[src/rtl/muldiv_pkg.sv]
// Shared types and constants for the iterative HI/LO multiply/divide unit.
// Latency: none (package only).
// Backpressure: none (package only).
//
// Contents:
//   MD_WIDTH    default operand / HI / LO width
//   CNT_W       iteration counter width
//   op_e        operation codes issued by the decoder
//   state_e     sequencer states
//   is_iter_op  true for the four operations that use the iterative datapath
package muldiv_pkg;

    localparam int MD_WIDTH = 32;
    localparam int CNT_W    = $clog2(MD_WIDTH);

    typedef enum logic [2:0] {
        MULT  = 3'd0,
        MULTU = 3'd1,
        DIV   = 3'd2,
        DIVU  = 3'd3,
        MTHI  = 3'd4,
        MTLO  = 3'd5
    } op_e;

    typedef enum logic [1:0] {
        IDLE = 2'd0,
        RUN  = 2'd1,
        FIX  = 2'd2
    } state_e;

    // Codes 0..3 are the multi-cycle operations; 4/5 are the moves and 6/7 are reserved.
    function automatic logic is_iter_op(input logic [2:0] op);
        return (op == MULT) || (op == MULTU) || (op == DIV) || (op == DIVU);
    endfunction

endpackage

[src/rtl/muldiv_if.sv]
// Decoder <-> multiply/divide unit bundle: request side plus HI/LO/status readback.
// Latency: none (wires only).
// Backpressure: none in the bundle; the decoder stalls itself while busy is high.
//
// Signals:
//   start  request strobe; op/a/b are sampled on the same clock edge
//   op     operation code (muldiv_pkg::op_e encoding)
//   a, b   operands rs / rt
//   busy   iterative operation in progress
//   done   one-cycle pulse after HI/LO were written by a multiply or divide
//   hi, lo architectural HI / LO registers
interface muldiv_if #(
    parameter int WIDTH = 32
) ();

    logic             start;
    logic [2:0]       op;
    logic [WIDTH-1:0] a;
    logic [WIDTH-1:0] b;
    logic             busy;
    logic             done;
    logic [WIDTH-1:0] hi;
    logic [WIDTH-1:0] lo;

    // Decoder side.
    modport master (
        output start, op, a, b,
        input  busy, done, hi, lo
    );

    // Multiply/divide unit side.
    modport slave (
        input  start, op, a, b,
        output busy, done, hi, lo
    );

endinterface

[src/rtl/muldiv_step.sv]
// One combinational iteration: shift-add multiply step or restoring-divide step.
// Latency: combinational.
// Backpressure: none; the caller decides when to register the result.
//
// Ports:
//   is_div_i  0 = multiply step, 1 = divide step
//   acc_i     accumulator {upper, lower} (2*WIDTH bits)
//   opnd_i    multiplicand (multiply) or divisor (divide), magnitude
//   acc_o     accumulator after this iteration
module muldiv_step
    import muldiv_pkg::*;
#(
    parameter int WIDTH = MD_WIDTH
) (
    input  logic               is_div_i,
    input  logic [2*WIDTH-1:0] acc_i,
    input  logic [WIDTH-1:0]   opnd_i,
    output logic [2*WIDTH-1:0] acc_o
);

    logic [WIDTH:0]   sum;
    logic [WIDTH:0]   shifted_rem;
    logic             rem_ge;
    logic [WIDTH-1:0] rem_sub;

    always_comb begin
        // Multiply: upper half accumulates the product, lower half holds the
        // not-yet-consumed multiplier bits. The carry out of the add becomes the
        // new top bit as the whole accumulator shifts right.
        sum = {1'b0, acc_i[2*WIDTH-1:WIDTH]} + (acc_i[0] ? {1'b0, opnd_i} : '0);

        // Divide: upper half is the partial remainder, lower half the dividend
        // bits still to shift in (MSB first) with quotient bits filling from the
        // bottom. The shifted remainder is WIDTH+1 bits wide; when it is not
        // smaller than the divisor the difference fits in WIDTH bits, so modular
        // subtraction on the low WIDTH bits is exact.
        shifted_rem = acc_i[2*WIDTH-1:WIDTH-1];
        rem_ge      = shifted_rem >= {1'b0, opnd_i};
        rem_sub     = acc_i[2*WIDTH-2:WIDTH-1] - opnd_i;

        acc_o = {sum, acc_i[WIDTH-1:1]};
        if (is_div_i) begin
            if (rem_ge) begin
                acc_o = {rem_sub, acc_i[WIDTH-2:0], 1'b1};
            end else begin
                acc_o = {acc_i[2*WIDTH-2:0], 1'b0};
            end
        end
    end

endmodule

[src/rtl/muldiv_unit.sv]
// Iterative HI/LO multiply/divide unit (MULT/MULTU/DIV/DIVU over WIDTH steps, plus MTHI/MTLO).
// Latency: HI/LO written and done pulsed WIDTH+1 edges after the start edge; moves take one edge.
// Backpressure: none; any start while busy is dropped, so the decoder must stall on busy.
//
// Ports:
//   clk   clock, all state on the rising edge
//   rst   synchronous active-low reset
//   bus   muldiv_if slave: start/op/a/b in, busy/done/hi/lo out
// WIDTH must match muldiv_pkg::MD_WIDTH, since the iteration counter is CNT_W bits wide.
module muldiv_unit
    import muldiv_pkg::*;
#(
    parameter int WIDTH = MD_WIDTH
) (
    input  logic     clk,
    input  logic     rst,
    muldiv_if.slave  bus
);

    state_e             state_q;
    logic [CNT_W-1:0]   cnt_q;
    logic [2*WIDTH-1:0] acc_q;
    logic [2*WIDTH-1:0] acc_d;
    logic [WIDTH-1:0]   opnd_q;
    logic               is_div_q;
    logic               neg_lo_q;
    logic               neg_hi_q;
    logic [WIDTH-1:0]   hi_q;
    logic [WIDTH-1:0]   lo_q;
    logic               busy_q;
    logic               done_q;

    // Request decode (only meaningful on an accepted start).
    logic               req_signed;
    logic               req_div;
    logic               sgn_a;
    logic               sgn_b;
    logic [WIDTH-1:0]   abs_a;
    logic [WIDTH-1:0]   abs_b;
    logic               div_zero;

    // Fix-up results.
    logic [2*WIDTH-1:0] prod_fix;
    logic [WIDTH-1:0]   quo_fix;
    logic [WIDTH-1:0]   rem_fix;

    muldiv_step #(
        .WIDTH (WIDTH)
    ) u_step (
        .is_div_i (is_div_q),
        .acc_i    (acc_q),
        .opnd_i   (opnd_q),
        .acc_o    (acc_d)
    );

    always_comb begin
        req_signed = (bus.op == MULT) || (bus.op == DIV);
        req_div    = (bus.op == DIV)  || (bus.op == DIVU);
        sgn_a      = req_signed & bus.a[WIDTH-1];
        sgn_b      = req_signed & bus.b[WIDTH-1];
        abs_a      = sgn_a ? (~bus.a + 1'b1) : bus.a;
        abs_b      = sgn_b ? (~bus.b + 1'b1) : bus.b;
        div_zero   = (bus.b == '0);

        prod_fix = neg_lo_q ? (~acc_q + 1'b1) : acc_q;
        quo_fix  = neg_lo_q ? (~acc_q[WIDTH-1:0] + 1'b1) : acc_q[WIDTH-1:0];
        rem_fix  = neg_hi_q ? (~acc_q[2*WIDTH-1:WIDTH] + 1'b1) : acc_q[2*WIDTH-1:WIDTH];
    end

    always_ff @(posedge clk) begin
        if (!rst) begin
            state_q  <= IDLE;
            cnt_q    <= '0;
            acc_q    <= '0;
            opnd_q   <= '0;
            is_div_q <= 1'b0;
            neg_lo_q <= 1'b0;
            neg_hi_q <= 1'b0;
            hi_q     <= '0;
            lo_q     <= '0;
            busy_q   <= 1'b0;
            done_q   <= 1'b0;
        end else begin
            done_q <= 1'b0;
            unique case (state_q)
                IDLE: begin
                    if (bus.start) begin
                        if (is_iter_op(bus.op)) begin
                            // Both datapaths start from {0, |a|} with |b| as the
                            // step operand: multiplier / dividend in the low half.
                            acc_q    <= {{WIDTH{1'b0}}, abs_a};
                            opnd_q   <= abs_b;
                            is_div_q <= req_div;
                            // A divide by zero keeps the all-ones quotient even for
                            // signed operands, so suppress quotient negation there.
                            neg_lo_q <= (sgn_a ^ sgn_b) & ~(req_div & div_zero);
                            // Remainder follows the dividend's sign; the product
                            // uses neg_lo_q only.
                            neg_hi_q <= sgn_a;
                            cnt_q    <= '0;
                            busy_q   <= 1'b1;
                            state_q  <= RUN;
                        end else if (bus.op == MTHI) begin
                            hi_q <= bus.a;
                        end else if (bus.op == MTLO) begin
                            lo_q <= bus.a;
                        end
                    end
                end
                RUN: begin
                    acc_q <= acc_d;
                    if (cnt_q == CNT_W'(WIDTH - 1)) begin
                        cnt_q   <= '0;
                        state_q <= FIX;
                    end else begin
                        cnt_q <= cnt_q + 1'b1;
                    end
                end
                FIX: begin
                    if (is_div_q) begin
                        lo_q <= quo_fix;
                        hi_q <= rem_fix;
                    end else begin
                        lo_q <= prod_fix[WIDTH-1:0];
                        hi_q <= prod_fix[2*WIDTH-1:WIDTH];
                    end
                    busy_q  <= 1'b0;
                    done_q  <= 1'b1;
                    state_q <= IDLE;
                end
                default: begin
                    busy_q  <= 1'b0;
                    state_q <= IDLE;
                end
            endcase
        end
    end

    assign bus.busy = busy_q;
    assign bus.done = done_q;
    assign bus.hi   = hi_q;
    assign bus.lo   = lo_q;

endmodule

[src/flat_wrapper.sv]
// flat-port wrapper written by rule: the top's interface ports become plain ports
module muldiv_unit_flat import muldiv_pkg::*;
#(
    parameter int WIDTH = MD_WIDTH
)
  (clk, rst, bus_start, bus_op, bus_a, bus_b, bus_busy, bus_done, bus_hi, bus_lo);
  muldiv_if #(.WIDTH(WIDTH)) bus_i ();
  input  logic clk;
  input  logic rst;
  input wire logic [$bits(bus_i.start)-1:0] bus_start;
  input wire logic [$bits(bus_i.op)-1:0] bus_op;
  input wire logic [$bits(bus_i.a)-1:0] bus_a;
  input wire logic [$bits(bus_i.b)-1:0] bus_b;
  output wire logic [$bits(bus_i.busy)-1:0] bus_busy;
  output wire logic [$bits(bus_i.done)-1:0] bus_done;
  output wire logic [$bits(bus_i.hi)-1:0] bus_hi;
  output wire logic [$bits(bus_i.lo)-1:0] bus_lo;
  assign bus_i.start = bus_start;
  assign bus_i.op = bus_op;
  assign bus_i.a = bus_a;
  assign bus_i.b = bus_b;
  assign bus_busy = bus_i.busy;
  assign bus_done = bus_i.done;
  assign bus_hi = bus_i.hi;
  assign bus_lo = bus_i.lo;
  muldiv_unit #(.WIDTH(WIDTH)) u_core (.clk(clk), .rst(rst), .bus(bus_i));
endmodule
[config.mk]
export PLATFORM = asap7
export DESIGN_NAME = muldiv_unit_flat
export DESIGN_NICKNAME = d
export VERILOG_FILES = /design/src/rtl/muldiv_pkg.sv /design/src/rtl/muldiv_if.sv /design/src/rtl/muldiv_step.sv /design/src/rtl/muldiv_unit.sv /design/src/flat_wrapper.sv
export SDC_FILE = /design/constraint.sdc
export NUM_CORES = 1
export LEC_CHECK = 0
export BUFFER_PORTS_ARGS = -buffer_cell BUFx2_ASAP7_75t_R
export CORE_MARGIN = 1
export CORE_UTILIZATION = 35
export CORNER = TC
export DETAILED_ROUTE_END_ITERATION = 16
export GPL_ROUTABILITY_DRIVEN = 1
export HOLD_SLACK_MARGIN = 12.0
export MAX_ROUTING_LAYER = M5
export REMOVE_ABC_BUFFERS = 1
export SYNTH_ARGS = -nofsm -noshare
export SYNTH_HDL_FRONTEND = slang
export SYNTH_SLANG_ARGS = --single-unit
[constraint.sdc]
# times in ps, capacitances in fF
create_clock -name clk -period 1190 [get_ports clk]
set_input_delay 119 -clock clk [delete_from_list [all_inputs] [get_ports clk]]
set_output_delay 119 -clock clk [all_outputs]
set_load 3 [all_outputs]
# Yosys cells after proc, flatten, opt, wreduce, memory -nomap -nowiden

Index checks and enable logic that the tools add are counted.

Magnitude comparators: 1
Bitwise operators: 12
Mux-type cells: 34
Reduce and logical (&&, ||, !) cells: 16
$add $sub $neg: 8
Equality and inequality tests: 15

Operators with widths:

| operator                | count |
|---|---|
| $mux W32                | 14 |
| $mux W64                | 5 |
| $add A32 B1 Y32 const B | 4 |
| $not A32 Y32            | 4 |
| $pmux W32 S2            | 2 |
| $pmux W64 S2            | 1 |
| $add A64 B1 Y64 const B | 1 |
| $not A64 Y64            | 1 |
| $add A32 B33 Y33        | 1 |
| $ge A33 B32 Y1          | 1 |
| $logic_not A32 Y1       | 1 |
| $sub A32 B32 Y32        | 1 |
| $mux W5                 | 3 |
| $reduce_and A3 Y1       | 4 |
| $pmux W5 S2             | 1 |
| $ne A2 B1 Y1 const B    | 4 |
| $eq A3 B2 Y1 const B    | 2 |
| $eq A3 B3 Y1 const B    | 2 |
| $mux W2                 | 3 |
| $ne A2 B2 Y1 const B    | 3 |
| $add A5 B1 Y5 const B   | 1 |
| $eq A5 B5 Y1 const B    | 1 |
| $logic_or A1 B1 Y1      | 5 |
| $reduce_and A5 Y1       | 1 |
| 13 further kinds        | 20 |

Input port bits: 70
Flip-flop bits (word level): 172
Output and inout port bits: 66

# Longest topological paths before layout

Gate-level depths: netlist of run 1.

Depth after elaboration: 7
Mapped depth: 18
Gate-level depth less buffers: 12

# Hierarchy

From an unflattened synthesis of run 1, not the netlist that was laid out.

Cell total of the unflattened synthesis: 2424
Area, all modules: 277.705 µm²

Modules (own cells, without submodules):

| module      | cells each | times used | area an instance (µm²) |
|---|---|---|---|
| muldiv_unit | 1422       | 1          | 169.522 |
| muldiv_step | 1002       | 1          | 108.184 |

# Worst setup path after synthesis of run 1

OpenSTA, ideal clock, no wires.

Path kind: register -> register
From: register u_core.acc_q[0]
To: register u_core.acc_q[63]
Data required time: 1168.7 ps
Cell stages (with the launch flop): 19
Clock period less this slack: 653.0 ps
Arrival time: 631.7 ps
Path slack: 537.0 ps
Library setup time: 21.3 ps
Buffers on the path: 6
Path through: DFFHQNx1 -> BUFx2 -> BUFx2 -> BUFx2 -> BUFx2 -> BUFx2 -> BUFx2 -> OR2x2 -> FAx1 -> INVx1 -> OR4x1 -> OA21x2 -> AO21x1 -> AO22x1 -> OA21x2 -> OA21x2 -> OA21x2 -> OR4x1 -> AOI22x1

Cells in the longest elaborated chain, start to end: 4

Ends and longest elaborated chain:

| item                     | line              | source |
|---|---|---|
| start: declaration       | muldiv_unit.sv:22 | `logic [2*WIDTH-1:0] acc_q;` |
| start signal: assignment | muldiv_unit.sv:91 | `acc_q <= {{WIDTH{1'b0}}, abs_a};` |
| $mux W32                 | muldiv_step.sv:30 | `sum = {1'b0, acc_i[2*WIDTH-1:WIDTH]} + (acc_i[0] ? {1'b0, opnd_i} : '0);` |
| $add A32 B33 Y33         | muldiv_step.sv:30 |  |
| $mux W64                 | muldiv_step.sv:42 | `if (is_div_i) begin` |
| $pmux W64 S2             | muldiv_unit.sv:85 | `unique case (state_q)` |

No other way between the ends.
A chain may end at the register's enable or synchronous reset.

# Worst setup path after layout of run 1

From: register u_core.acc_q[45]
To: register u_core.acc_q[38]

Cells in the longest elaborated chain, start to end: 4

Ends and longest elaborated chain:

| item           | line              | source |
|---|---|---|
| $ge A33 B32 Y1 | muldiv_step.sv:38 | `rem_ge = shifted_rem >= {1'b0, opnd_i};` |
| $mux W64       | muldiv_step.sv:43 | `if (rem_ge) begin` |
| $mux W64       | muldiv_step.sv:42 |  |
| $pmux W64 S2   | muldiv_unit.sv:85 |  |

No other way between the ends.

==> impl_metrics.csv, run 1 <==
group,metric,value,unit
grt,grt_max_degree,65,
synthesis,yosys.area_share.xor_xnor,14.9,%
detailed_routing,drt_wl_total,7.34,mm
clock_tree,post_cts_hold_buffer_count,0,
placed_design,place.port_buffers,135,
sta,fin_tns_setup,0,ps
die,rows,101,
pwr,power.density,2330,mW/mm²
setup_path,critical_path_class,"flip-flop to flip-flop",
setup_path,cp_data_arrival_time,696,ps
sta,highest_attainable_clock_frequency,1610,MHz
setup_path,cp.required,1263,ps
clock_tree,worst_setup_hold_path_clk_slew,15,ps
pwr,power_switching_share,33.1,%
die,coreArea,745,µm²
pwr,p_switching,0.214,mW
synthesis,synth_largest_type_area_fraction,19.1,%
placed_design,dp_worst_setup_slack,567,ps
clock_tree,postCtsSetupRepairBufs,0,
die,chipHeight,29.4,µm
grt,grt.overflow.total,0,
clock_tree,clockBufferDepth,2,
detailed_routing,route.m4.wl,696,µm
pwr,power_frac_seq,32.4,%
setup_path,cpLargestDelayFamily,"simple AND/OR/NAND/NOR gates",
setup_path,critPathBufInv,1,
synthesis,largest_family_of_logic_cells_by_synthesized_area,"compound AO/OA/AOI/OAI gates",
synthesis,yosysTopAreaCell,"DFFHQNx1_ASAP7_75t_R",
sta,max_transition_viols_final,0,
clock_tree,clock-root-buffer,"BUFx8_ASAP7_75t_R",
setup_path,path_common_cell,"AND3x1_ASAP7_75t_R",
cells_and_area,n_antenna_cell,0,
cells_and_area,post_route_cells_drive_above_1_share,44.1,%
sta,finalCritPeriodShare,52.3,%
synthesis,ys_dominant_reg_cell,"DFFHQNx1_ASAP7_75t_R",
synthesis,yosys.area_share.simple,25.5,%
clock_tree,cts_tree,"done",
detailed_routing,m3_length,3.63,mm
pwr,worst_case_vdd_ir_drop,1.60,mV
clock_tree,cts_inserted_buffers,17,
flow_run,max_cap_violations,0,
placed_design,dp_hpwl,5.42,mm
sta,setup_ws,568,ps
detailed_routing,num_vias,21397,
synthesis,synth.area.top_cells,"DFFHQNx1_ASAP7_75t_R 19%, XNOR2x2_ASAP7_75t_R 11%, AO21x1_ASAP7_75t_R 6.6%",
synthesis,yosys_warnings,1,
clock_tree,cts_repair_resize_count,0,
sta,slew_headroom,10.9,%
setup_path,critical_path.slowest_cell,"DFFHQNx1_ASAP7_75t_R",
sta,tightest_slew,285,ps
synthesis,syn-instance-count,2270,
sta,clock_skew,8.27,ps
outcome,run_status,"finished, final reports clean",
sta,timing_hold_violations_final,0,
detailed_routing,drt_iter0_drc,535,
die,initial_utilization,35.2,%
pwr,power.total,0.645,mW
sta,period_minus_slack,622,ps
pwr,internal-power,0.431,mW
cells_and_area,design.final.nets,2322,
clock_tree,ctsHtreeMaxLevel,4,
synthesis,synth_compound_gate_area_share,30.3,%
cells_and_area,layout.cells.most_common,"AO21x1_ASAP7_75t_R",
setup_path,crit_path_cell_trace,"INVx1 -> NAND2x1 -> AND3x1 -> AND3x1 -> AND3x1 -> OA31x2 -> AO211x2 -> AND3x1 -> XNOR2x2 -> AO222x2",
synthesis,mappedNetlistArea,262,µm²
pwr,share_comb_of_total_power,32.9,%
synthesis,synth_cell_type_count,37,
synthesis,synthAdderAreaFrac,2.16,%
synthesis,ys_seq_elements,172,
min_path,hold_path.class,"input pin to flip-flop",
detailed_routing,number_of_detailed_route_iterations_in_the_first_pass,5,
sta,finalSetupViolCount,0,
die,dieArea,863,µm²
setup_path,setup.worst_path.start_class,"flip-flop",
detailed_routing,postRouteAntennaNets,0,
synthesis,synth_async_sr_flop_share,0,%
cells_and_area,final_core_utilization,37.1,%
cells_and_area,layout-area-overhead-vs-synth,5.28,%
clock_tree,clock_latency,86,ps
pwr,clockPowerShare,34.7,%
sta,grt_setup_unrepaired,"false",
setup_path,crit_path_max_fanout,39,
grt,groute.usage.overall,12.9,%
setup_path,end_kind,"flip-flop",
die,top_level_port_count,136,
detailed_routing,remaining_drc_errors,0,
detailed_routing,m2Wirelength,2.80,mm
pwr,power.static_leakage,274,nW
cells_and_area,most-common-layout-cells,"197 x AO21x1_ASAP7_75t_R, 187 x NAND2x1_ASAP7_75t_R, 180 x INVx1_ASAP7_75t_R, 180 x XNOR2x2_ASAP7_75t_R, 169 x DFFHQNx1_ASAP7_75t_R",
placed_design,place.gp.congestion,0.688,
die,floorplan.die.width,29.4,µm
grt,grt_first_pass_wirelength,10.7,mm
detailed_routing,detail_route.wl_per_cell,2.92,µm
synthesis,portion_of_the_post_synthesis_area_used_by_sequential_elements,19.1,%
setup_path,max_stage_delay,120,ps
detailed_routing,via_per_inst,8.50,
clock_tree,clock_sinks,172,
grt,grt_pass1_vias,18965,
synthesis,syn_area_per_cell,0.116,µm²
## power by group through the flow
| stage | registers, mW | clock network [mW] | logic [mW] |
|---|---|---|---|
| 6_report | 0.209 | 0.224 | 0.212 |
| 5_1_grt | 0.209 | 0.232 | 0.220 |
| 4_1_cts | 0.209 | 0.226 | 0.211 |
| 3_5_place_dp | 0.214 | 0 | 0.210 |
| 3_3_place_gp | 0.213 | 0 | 0.209 |
| 2_1_floorplan | 0.212 | 0 | 0.174 |
## final timing paths
| kind | from | slack, ps | cells after the start | endpoint |
|---|---|---|---|---|
| min reg2reg | u_core.acc_q[4] | 71 | 2 | u_core.acc_q[4] |
| min | bus_b[26] | 68 | 3 | u_core.opnd_q[26] |
| max reg2reg | u_core.acc_q[45] | 568 | 10 | u_core.acc_q[38] |
| max | u_core.acc_q[45] | 568 | 10 | u_core.acc_q[38] |
## registers in the layout, summed over array words and instances (netlist names), 2 cells and up
| name | flops |
|---|---|
| u_core.cnt_q | 5 |
| u_core.opnd_q | 32 |
| u_core.bus.lo | 32 |
| u_core.acc_q | 64 |
| u_core.bus.hi | 32 |
| u_core.state_q | 2 |
## area by class of cell
cell class,count,area (µm²)
Inverter,181,7.93
Clock buffer,22,7.13
Fill cell,3686,469
Timing Repair Buffer,146,10.8
Multi-Input combinational cell,1732,191
Tap cell,253,7.38
Clock inverter,10,1.95
Sequential cell,172,50.2
## cells in the mapped netlist, drive strengths merged, types with 4 or more instances
| cell | instances |
|---|---|
| XNOR2 | 180 |
| NAND2 | 187 |
| AO222 | 8 |
| NOR2 | 67 |
| OA33 | 4 |
| INV | 181 |
| OA21 | 161 |
| OR3 | 75 |
| AOI211 | 5 |
| AND2 | 155 |
| OR4 | 33 |
| OA31 | 8 |
| OR5 | 12 |
| AO221 | 21 |
| OAI22 | 13 |
| OA211 | 135 |
| AND5 | 19 |
| MAJ | 40 |
| DFFHQN | 172 |
| NOR3 | 4 |
| AO21 | 198 |
| AND3 | 76 |
| AO22 | 10 |
| OR2 | 49 |
| AO32 | 54 |
| OAI21 | 45 |
| XOR2 | 63 |
| AND4 | 50 |
| NAND3 | 5 |
| AOI21 | 38 |
| BUF | 185 |
| AO31 | 6 |
## routing by layer
| layer | part of all wire, % | vias to the layer above | GRT usage, % |
|---|---|---|---|
| M1 | - | 7960 | - |
| M2 | 38 | 11858 | 22.3 |
| M3 | 49 | 1400 | 20.8 |
| M4 | 9.5 | 179 | 2.36 |
| M5 | 3.0 | 0 | 2.72 |
| M6 | 0 | 0 | - |
| M7 | 0 | - | - |
## tightest hold or removal path: stages
cell and delay, ps:
BUFx2_ASAP7_75t_R 15, XNOR2x2_ASAP7_75t_R 22, AOI21x1_ASAP7_75t_R 8
## kinds of logic after synthesis
| group | count (synthesis) |
|---|---|
| simple gates | 732 |
| compound gates | 715 |
| buf+inv | 366 |
| xor+xnor | 243 |
| flops | 172 |
| fa+ha+maj | 42 |
## metrics by stage
| step | area, µm² | std cells | hold slack [ps] |
|---|---|---|---|
| detailed placement | 267 | 2484 | 70.3 |
| CTS | 276 | 2516 | 61.8 |
| finish | 276 | 2516 | 67.6 |
| global placement | 267 | 2484 | 70.6 |
| global route | 276 | 2516 | 59.6 |
| floorplan | 249 | 2085 | 67.8 |
Note: power is estimated with default switching activity, not from simulation.
==> inputs of run 2 (changes only) <==
ABC_AREA = 1   (was default)
clock period = 550 ps   (was 1190 ps; I/O delays follow)
==> run 2 against run 1 <==
- clock power rose by 100%
- via count up 13%
- synthesized cell count increased by 23%
- critical path type unchanged
- flip-flop and latch count did not move
- maximum frequency increased by 31%
==> impl_metrics.csv, run 2 <==
group,metric,value,unit
grt,grt_pass1_vias,20992,
die,initial_utilization,35.5,%
sta,timing.hold.ws,18.5,ps
detailed_routing,drt_iter0_drc,344,
clock_tree,worst_setup_hold_path_clk_slew,20,ps
sta,highest_attainable_clock_frequency,2100,MHz
die,coreArea,842,µm²
min_path,hold_path.class,"input pin to flip-flop",
synthesis,syn_area_per_cell,0.107,µm²
detailed_routing,postRouteAntennaNets,0,
setup_path,cpLargestDelayFamily,"simple AND/OR/NAND/NOR gates",
detailed_routing,num_vias,24083,
setup_path,end_kind,"flip-flop",
synthesis,yosysMostFrequentCell,"INVx1_ASAP7_75t_R",
sta,grt_setup_unrepaired,"false",
cells_and_area,num-fill-cells,4406,
setup_path,crit_path_max_fanout,34,
placed_design,place.gp.congestion,0.710,
detailed_routing,m2Wirelength,3.47,mm
detailed_routing,drt_wl_total,8.74,mm
sta,tightest_slew,243,ps
setup_path,cp.required,613,ps
detailed_routing,via_per_inst,7.61,
setup_path,setup.worst_path.start_class,"flip-flop",
sta,fin_tns_setup,0,ps
clock_tree,ctsHtreeMaxLevel,4,
synthesis,ys_seq_elements,172,
clock_tree,cts_inserted_buffers,17,
cells_and_area,most-common-layout-cells,"389 x INVx1_ASAP7_75t_R, 274 x NOR2x1_ASAP7_75t_R, 265 x AO21x1_ASAP7_75t_R",
flow_run,max_cap_violations,0,
clock_tree,clockBufferDepth,2,
sta,finalSetupViolCount,0,
die,dieArea,974,µm²
clock_tree,postCtsSetupRepairBufs,0,
outcome,run_status,"finished, final reports clean",
synthesis,mappedNetlistArea,299,µm²
cells_and_area,flip_flop_count_of_the_largest_register_after_layout,64,
grt,groute.usage.overall,13.9,%
cells_and_area,largest_register,"u_core.acc_q",
detailed_routing,number_of_detailed_route_iterations_in_the_first_pass,4,
synthesis,synth_largest_type_area_fraction,16.8,%
die,chipHeight,31.2,µm
clock_tree,cts_repair_resize_count,0,
synthesis,yosys_warnings,1,
grt,grt_max_degree,66,
clock_tree,post_cts_hold_buffer_count,30,
cells_and_area,layout.cells.most_common,"INVx1_ASAP7_75t_R",
cells_and_area,post_route_cells_drive_above_1_share,27.7,%
cells_and_area,n_antenna_cell,0,
synthesis,syn-instance-count,2795,
setup_path,critical_path.slowest_cell,"DFFHQNx2_ASAP7_75t_R",
die,rows,107,
sta,max_transition_viols_final,0,
synthesis,synth_cell_type_count,46,
setup_path,path_common_cell,"NOR2x1_ASAP7_75t_R",
sta,timing_hold_violations_final,0,
sta,clock_skew,9.51,ps
setup_path,critical_path_class,"flip-flop to flip-flop",
detailed_routing,m3_length,4.16,mm
clock_tree,clock-root-buffer,"BUFx8_ASAP7_75t_R",
synthesis,netlist_top_cells_count,"394 x INVx1_ASAP7_75t_R, 274 x NOR2x1_ASAP7_75t_R, 265 x AO21x1_ASAP7_75t_R",
clock_tree,cts_tree,"done",
setup_path,cp_data_arrival_time,539,ps
placed_design,dp_hpwl,6.94,mm
pwr,power.density,4780,mW/mm²
cells_and_area,design.final.nets,2954,
synthesis,portion_of_the_post_synthesis_area_used_by_sequential_elements,16.8,%
sta,slew_headroom,24.0,%
clock_tree,clock_sinks,172,
setup_path,critPathBufInv,2,
grt,grt_first_pass_wirelength,12.7,mm
die,top_level_port_count,136,
die,floorplan.die.width,31.2,µm
pwr,power.static_leakage,303,nW
clock_tree,clock_latency,87,ps
placed_design,place.port_buffers,135,
setup_path,crit_path_cell_trace,"BUFx3 -> NOR2x1 -> XOR2x2 -> NOR2x1 -> NAND2x1 -> NOR2x1 -> OAI21x1 -> AOI21x1 -> INVx1 -> NAND3x1 -> AOI21x1 -> NOR2x1 -> OAI21x1",
detailed_routing,detail_route.wl_per_cell,2.76,µm
grt,grt.overflow.total,0,
synthesis,ys_dominant_reg_cell,"DFFHQNx1_ASAP7_75t_R",
sta,period_minus_slack,476,ps
cells_and_area,layout-area-overhead-vs-synth,6.95,%
setup_path,max_stage_delay,78,ps
sta,finalCritPeriodShare,86.5,%
synthesis,synth.area.top_cells,"DFFHQNx1_ASAP7_75t_R 17%, OAI21x1_ASAP7_75t_R 9.0%, NOR2x1_ASAP7_75t_R 8.0%",
synthesis,yosysTopAreaCell,"DFFHQNx1_ASAP7_75t_R",
pwr,worst_case_vdd_ir_drop,2.72,mV
synthesis,synth_async_sr_flop_share,0,%
detailed_routing,route.m4.wl,851,µm
detailed_routing,remaining_drc_errors,0,
-- run 2: cell count changes after synthesis, sizes merged, moves of 39 or more --
cell   previous run  this run
NOR2             67       296
INV             181       404
OAI21            45       231
AOI21            38       192
XNOR2           180        38
OA211           135         9
NAND2           187       271
AO21            198       266
AO32             54         2
XOR2             63       108
OR2              49         7
MAJ              40         1
-- run 2: worst reg2reg max path: cells and delay by family (launching register included) --
kind                   cells  stage delay (ps)
XOR/XNOR                   1               53
flip-flops                 1               78
buffers and inverters      2               77
AO/OA/AOI/OAI              4               64
AND/OR/NAND/NOR            6              181
-- run 2: routing by layer --
metal / global-route usage [%] / share of wire [%] / up-vias
M3: 21.2 / 48 / 1233
M1: - / - / 9315
M6: - / 0 / 0
M2: 25.7 / 40 / 13397
M7: - / 0 / -
M5: 2.51 / 2.9 / 0
M4: 2.51 / 9.7 / 138
-- run 2: area by class of cell --
class                   instances  area (µm²)  area share (%)
flip-flops and latches        172        50.2            15.7
multi-input cells            2059         217            67.8
clock buffers                  19        5.86            1.83
repair buffers                228        17.8            5.56
well taps                     268        7.81            2.45
clock inverters                13        3.22            1.01
inverters                     404        17.9            5.61
-- run 2: kinds of logic after synthesis --
| kind of cell | Yosys count | share of synthesized area [%] |
|---|---|---|
| and+or+nand+nor | 1002 | 31.4 |
| AOI/OAI and AO/OA | 908 | 33.1 |
| buffers and inverters | 564 | 10.7 |
| DFF | 172 | 16.8 |
| xor gates and xnor gates | 146 | 7.85 |
| adders and majority gates | 3 | 0.181 |
-- run 2: where the power goes --
| part | internal [mW] | leakage (nW) | switching (mW) |
|---|---|---|---|
| registers | 0.401 | 38.4 | 0.0345 |
| logic | 0.258 | 253 | 0.380 |
| clock network | 0.247 | 11.4 | 0.205 |
-- run 2: through the flow --
step / utilization [%] / power (mW) / setup slack [ps] / cells / cell area [µm²]
5_1_grt: 37.9 / 1.57 / 61.2 / 3163 / 320
4_1_cts: 37.9 / 1.52 / 91.1 / 3163 / 320
6_report: 37.9 / 1.53 / 74.4 / 3163 / 320
2_1_floorplan: - / 0.967 / -348 / 2635 / 285
3_5_place_dp: 36.6 / 1.08 / 93.3 / 3101 / 308
3_3_place_gp: 36.6 / 1.08 / 95.9 / 3101 / 308
-- run 2: final timing paths --
kind | from | to | slack [ps] | cells past startpoint
hold / removal | bus_a[0] | u_core.acc_q[0] | 18 | 4
setup reg to reg | u_core.acc_q[0] | u_core.acc_q[54] | 74 | 13
hold reg to reg | u_core.cnt_q[4] | u_core.state_q[1] | 55 | 2
setup / recovery | u_core.acc_q[0] | u_core.acc_q[54] | 74 | 13
==> inputs of run 3 (changes only) <==
SYNTH_HIERARCHICAL = 1   (was default)
SYNTH_MINIMUM_KEEP_SIZE = 0   (was default)
clock period = 460 ps   (was 550 ps; I/O delays follow)
==> run 3 against run 2 <==
- critical path depth is 2 higher
- clock power up 17%
- synthesized cell count increased by 5.4%
- highest routed layer unchanged
- critical path type unchanged
- global-route usage is 0.12 points lower
==> impl_metrics.csv, run 3 <==
group,metric,value,unit
clock_tree,clock_latency,93,ps
placed_design,dp_hpwl,7.51,mm
pwr,p_switching,0.582,mW
clock_tree,ctsHtreeMaxLevel,4,
sta,timing_hold_violations_final,0,
placed_design,place.gp.congestion,0.699,
setup_path,setup.reg_to_reg.worst_slack,17,ps
detailed_routing,remaining_drc_errors,0,
synthesis,yosys_warnings,34,
sta,finalCritPeriodShare,96.3,%
flow_run,max_cap_violations,0,
pwr,worst_case_vdd_ir_drop,3.41,mV
detailed_routing,postRouteAntennaNets,0,
cells_and_area,flip_flop_count_of_the_largest_register_after_layout,64,
synthesis,netlist_top_cells_count,"471 x INVx1_ASAP7_75t_R, 333 x AOI21x1_ASAP7_75t_R, 298 x NAND2x1_ASAP7_75t_R",
pwr,power.total,1.56,mW
grt,grt_max_degree,81,
cells_and_area,layout.cells.non_filler,3448,
clock_tree,clock-root-buffer,"BUFx8_ASAP7_75t_R",
min_path,hold_path.class,"input pin to flip-flop",
sta,highest_attainable_clock_frequency,2260,MHz
synthesis,synth_async_sr_flop_share,0,%
grt,grt.overflow.total,0,
clock_tree,clockBufferDepth,2,
detailed_routing,detail_route.wl_per_cell,2.67,µm
cells_and_area,design.final.nets,3231,
cells_and_area,post_route_cells_drive_above_1_share,28.4,%
die,top_level_port_count,136,
synthesis,portion_of_the_post_synthesis_area_used_by_sequential_elements,15.9,%
die,floorplan.die.width,32.0,µm
synthesis,mappedNetlistArea,315,µm²
sta,slew_headroom,42.9,%
synthesis,synth_largest_type_area_fraction,15.9,%
sta,timing.hold.ws,16.1,ps
grt,groute.usage.overall,13.8,%
cells_and_area,most-common-layout-cells,"465 x INVx1_ASAP7_75t_R, 333 x AOI21x1_ASAP7_75t_R, 298 x NAND2x1_ASAP7_75t_R",
cells_and_area,layout-area-overhead-vs-synth,9.64,%
pwr,power_switching_share,37.2,%
clock_tree,cts_tree,"done",
detailed_routing,drt_wl_total,9.20,mm
detailed_routing,drt_iter0_drc,437,
setup_path,setup.worst_path.start_class,"flip-flop",
synthesis,ys_dominant_reg_cell,"DFFHQNx1_ASAP7_75t_R",
sta,tightest_slew,183,ps
placed_design,dp_cells,3322,
pwr,clockPowerShare,33.8,%
synthesis,yosysMostFrequentCell,"INVx1_ASAP7_75t_R",
synthesis,yosysTopAreaCell,"DFFHQNx1_ASAP7_75t_R",
die,initial_utilization,35.4,%
grt,grt_pass1_vias,22275,
pwr,internal-power,0.981,mW
sta,finalSetupViolCount,0,
clock_tree,worst_setup_hold_path_clk_slew,15,ps
synthesis,synth.area.top_cells,"DFFHQNx1_ASAP7_75t_R 16%, AOI21x1_ASAP7_75t_R 12%, NAND2x1_ASAP7_75t_R 8.3%",
die,rows,110,
sta,period_minus_slack,443,ps
detailed_routing,via_per_inst,7.46,
detailed_routing,num_vias,25712,
detailed_routing,number_of_detailed_route_iterations_in_the_first_pass,4,
setup_path,end_kind,"flip-flop",
outcome,run_status,"finished, final reports clean",
clock_tree,cts_inserted_buffers,17,
sta,grt_setup_unrepaired,"false",
pwr,power.static_leakage,342,nW
cells_and_area,n_antenna_cell,0,
setup_path,critical_path_class,"flip-flop to flip-flop",
grt,grt_first_pass_wirelength,13.3,mm
setup_path,crit_path_max_fanout,6,
placed_design,place.port_buffers,135,
synthesis,ys_seq_elements,172,
pwr,power.density,4530,mW/mm²
die,dieArea,0.00102,mm²
sta,max_transition_viols_final,0,
synthesis,syn_area_per_cell,0.107,µm²
die,chipHeight,32.0,µm
cells_and_area,largest_register,"u_core/acc_q",
clock_tree,clock_sinks,172,
sta,clock_skew,15.3,ps
synthesis,syn-instance-count,2946,
die,coreArea,890,µm²
setup_path,cp.required,535,ps
pwr,power_frac_seq,31.4,%
setup_path,cp_data_arrival_time,518,ps
synthesis,synth_cell_type_count,42,
pwr,share_comb_of_total_power,34.9,%
cells_and_area,layout.cells.most_common,"INVx1_ASAP7_75t_R",
run 3: cell types whose count changed in the layout (fill, tap and decap cells not counted), sizes merged, moves of 13 or more:
cell and delta:
AOI22 +13, OR2 +18, AOI21 +141, AO21 -65
NAND3 +33, AND3 -52, XOR2 -32, NOR3 +13
INV +92, AO32 +48, NAND2 +64, OR3 -49
OA21 -21, BUF +131
run 3: power groups by stage:
| stage | clock [mW] | sequential, mW | combinational, mW |
|---|---|---|---|
| 2_1_floorplan | 0 | 0.502 | 0.421 |
| 3_3_place_gp | 0 | 0.504 | 0.526 |
| 3_5_place_dp | 0 | 0.504 | 0.527 |
| 4_1_cts | 0.534 | 0.491 | 0.541 |
| 5_1_grt | 0.547 | 0.491 | 0.566 |
| 6_report | 0.528 | 0.490 | 0.546 |
run 3: routing by layer:
metal  up-vias  routed length, µm  GRT usage [%]
M3        1231               4560           21.9
M2       14347               3740           24.9
M1       10021                  -              -
M5           0                198           1.98
M6           0                  0              -
M7           -                  0              -
M4         113                702           2.54
run 3: final timing paths:
path / cells past startpoint / to / start
worst min-delay path: 4 / u_core/bus.hi[4] / bus_a[4]
worst max-delay path: 15 / u_core/acc_q[58] / u_core/opnd_q[0]
worst min register to register: 1 / u_core/bus.lo[16] / u_core/bus.lo[16]
worst max register to register: 15 / u_core/acc_q[58] / u_core/opnd_q[0]
run 3: logic make-up after synthesis:
group	Yosys count	synth area share, %
buf+inv	657	11.9
simple gates	1012	31.4
flops	172	15.9
xor+xnor	103	5.25
fa+ha+maj	3	0.171
compound gates	999	35.3
run 3: what timing repair did:
item,4_1_cts,5_1_grt
setup endpoints to repair,0,3
hold endpoints to repair,60,3
setup buffers,0,4
hold buffers,87,3
gates resized for setup,0,1
run 3: area by class of cell:
type / count / area (µm²)
sequential: 172 / 50.2
clock inverter: 12 / 2.22
tap: 276 / 8.05
timing repair buffer: 358 / 29.4
inverter: 493 / 22.0
clock buffer: 20 / 6.07
multi-input combinational: 2117 / 228
fill: 4586 / 545
run 3: worst max-delay path: stages, from the launching register on:
cell and delay (ps):
DFFHQNx1_ASAP7_75t_R 48, INVx1_ASAP7_75t_R 41, INVx1_ASAP7_75t_R 30, NOR2x1_ASAP7_75t_R 20, FAx1_ASAP7_75t_R 36, INVx1_ASAP7_75t_R 32, NOR3x1_ASAP7_75t_R 24, OAI21x1_ASAP7_75t_R 29
OAI21x1_ASAP7_75t_R 26, NAND2x1_ASAP7_75t_R 22, NAND2x1_ASAP7_75t_R 14, XNOR2x2_ASAP7_75t_R 31, OAI21x1_ASAP7_75t_R 10, OAI21x1_ASAP7_75t_R 18, AO32x1_ASAP7_75t_R 25, AND2x2_ASAP7_75t_R 21
run 3: through the flow:
| step | util, % | setup WS (ps) | instance area [µm²] | setup TNS (ps) |
|---|---|---|---|---|
| after global routing | 38.8 | 4.49 | 345 | 0 |
| final | 38.8 | 17.2 | 345 | 0 |
| after global placement | 37.1 | 20.3 | 330 | 0 |
| after floorplan | - | -469 | 300 | -39735 |
| after CTS | 38.7 | 9.35 | 345 | 0 |
| after detailed placement | 37.1 | 16.2 | 330 | 0 |
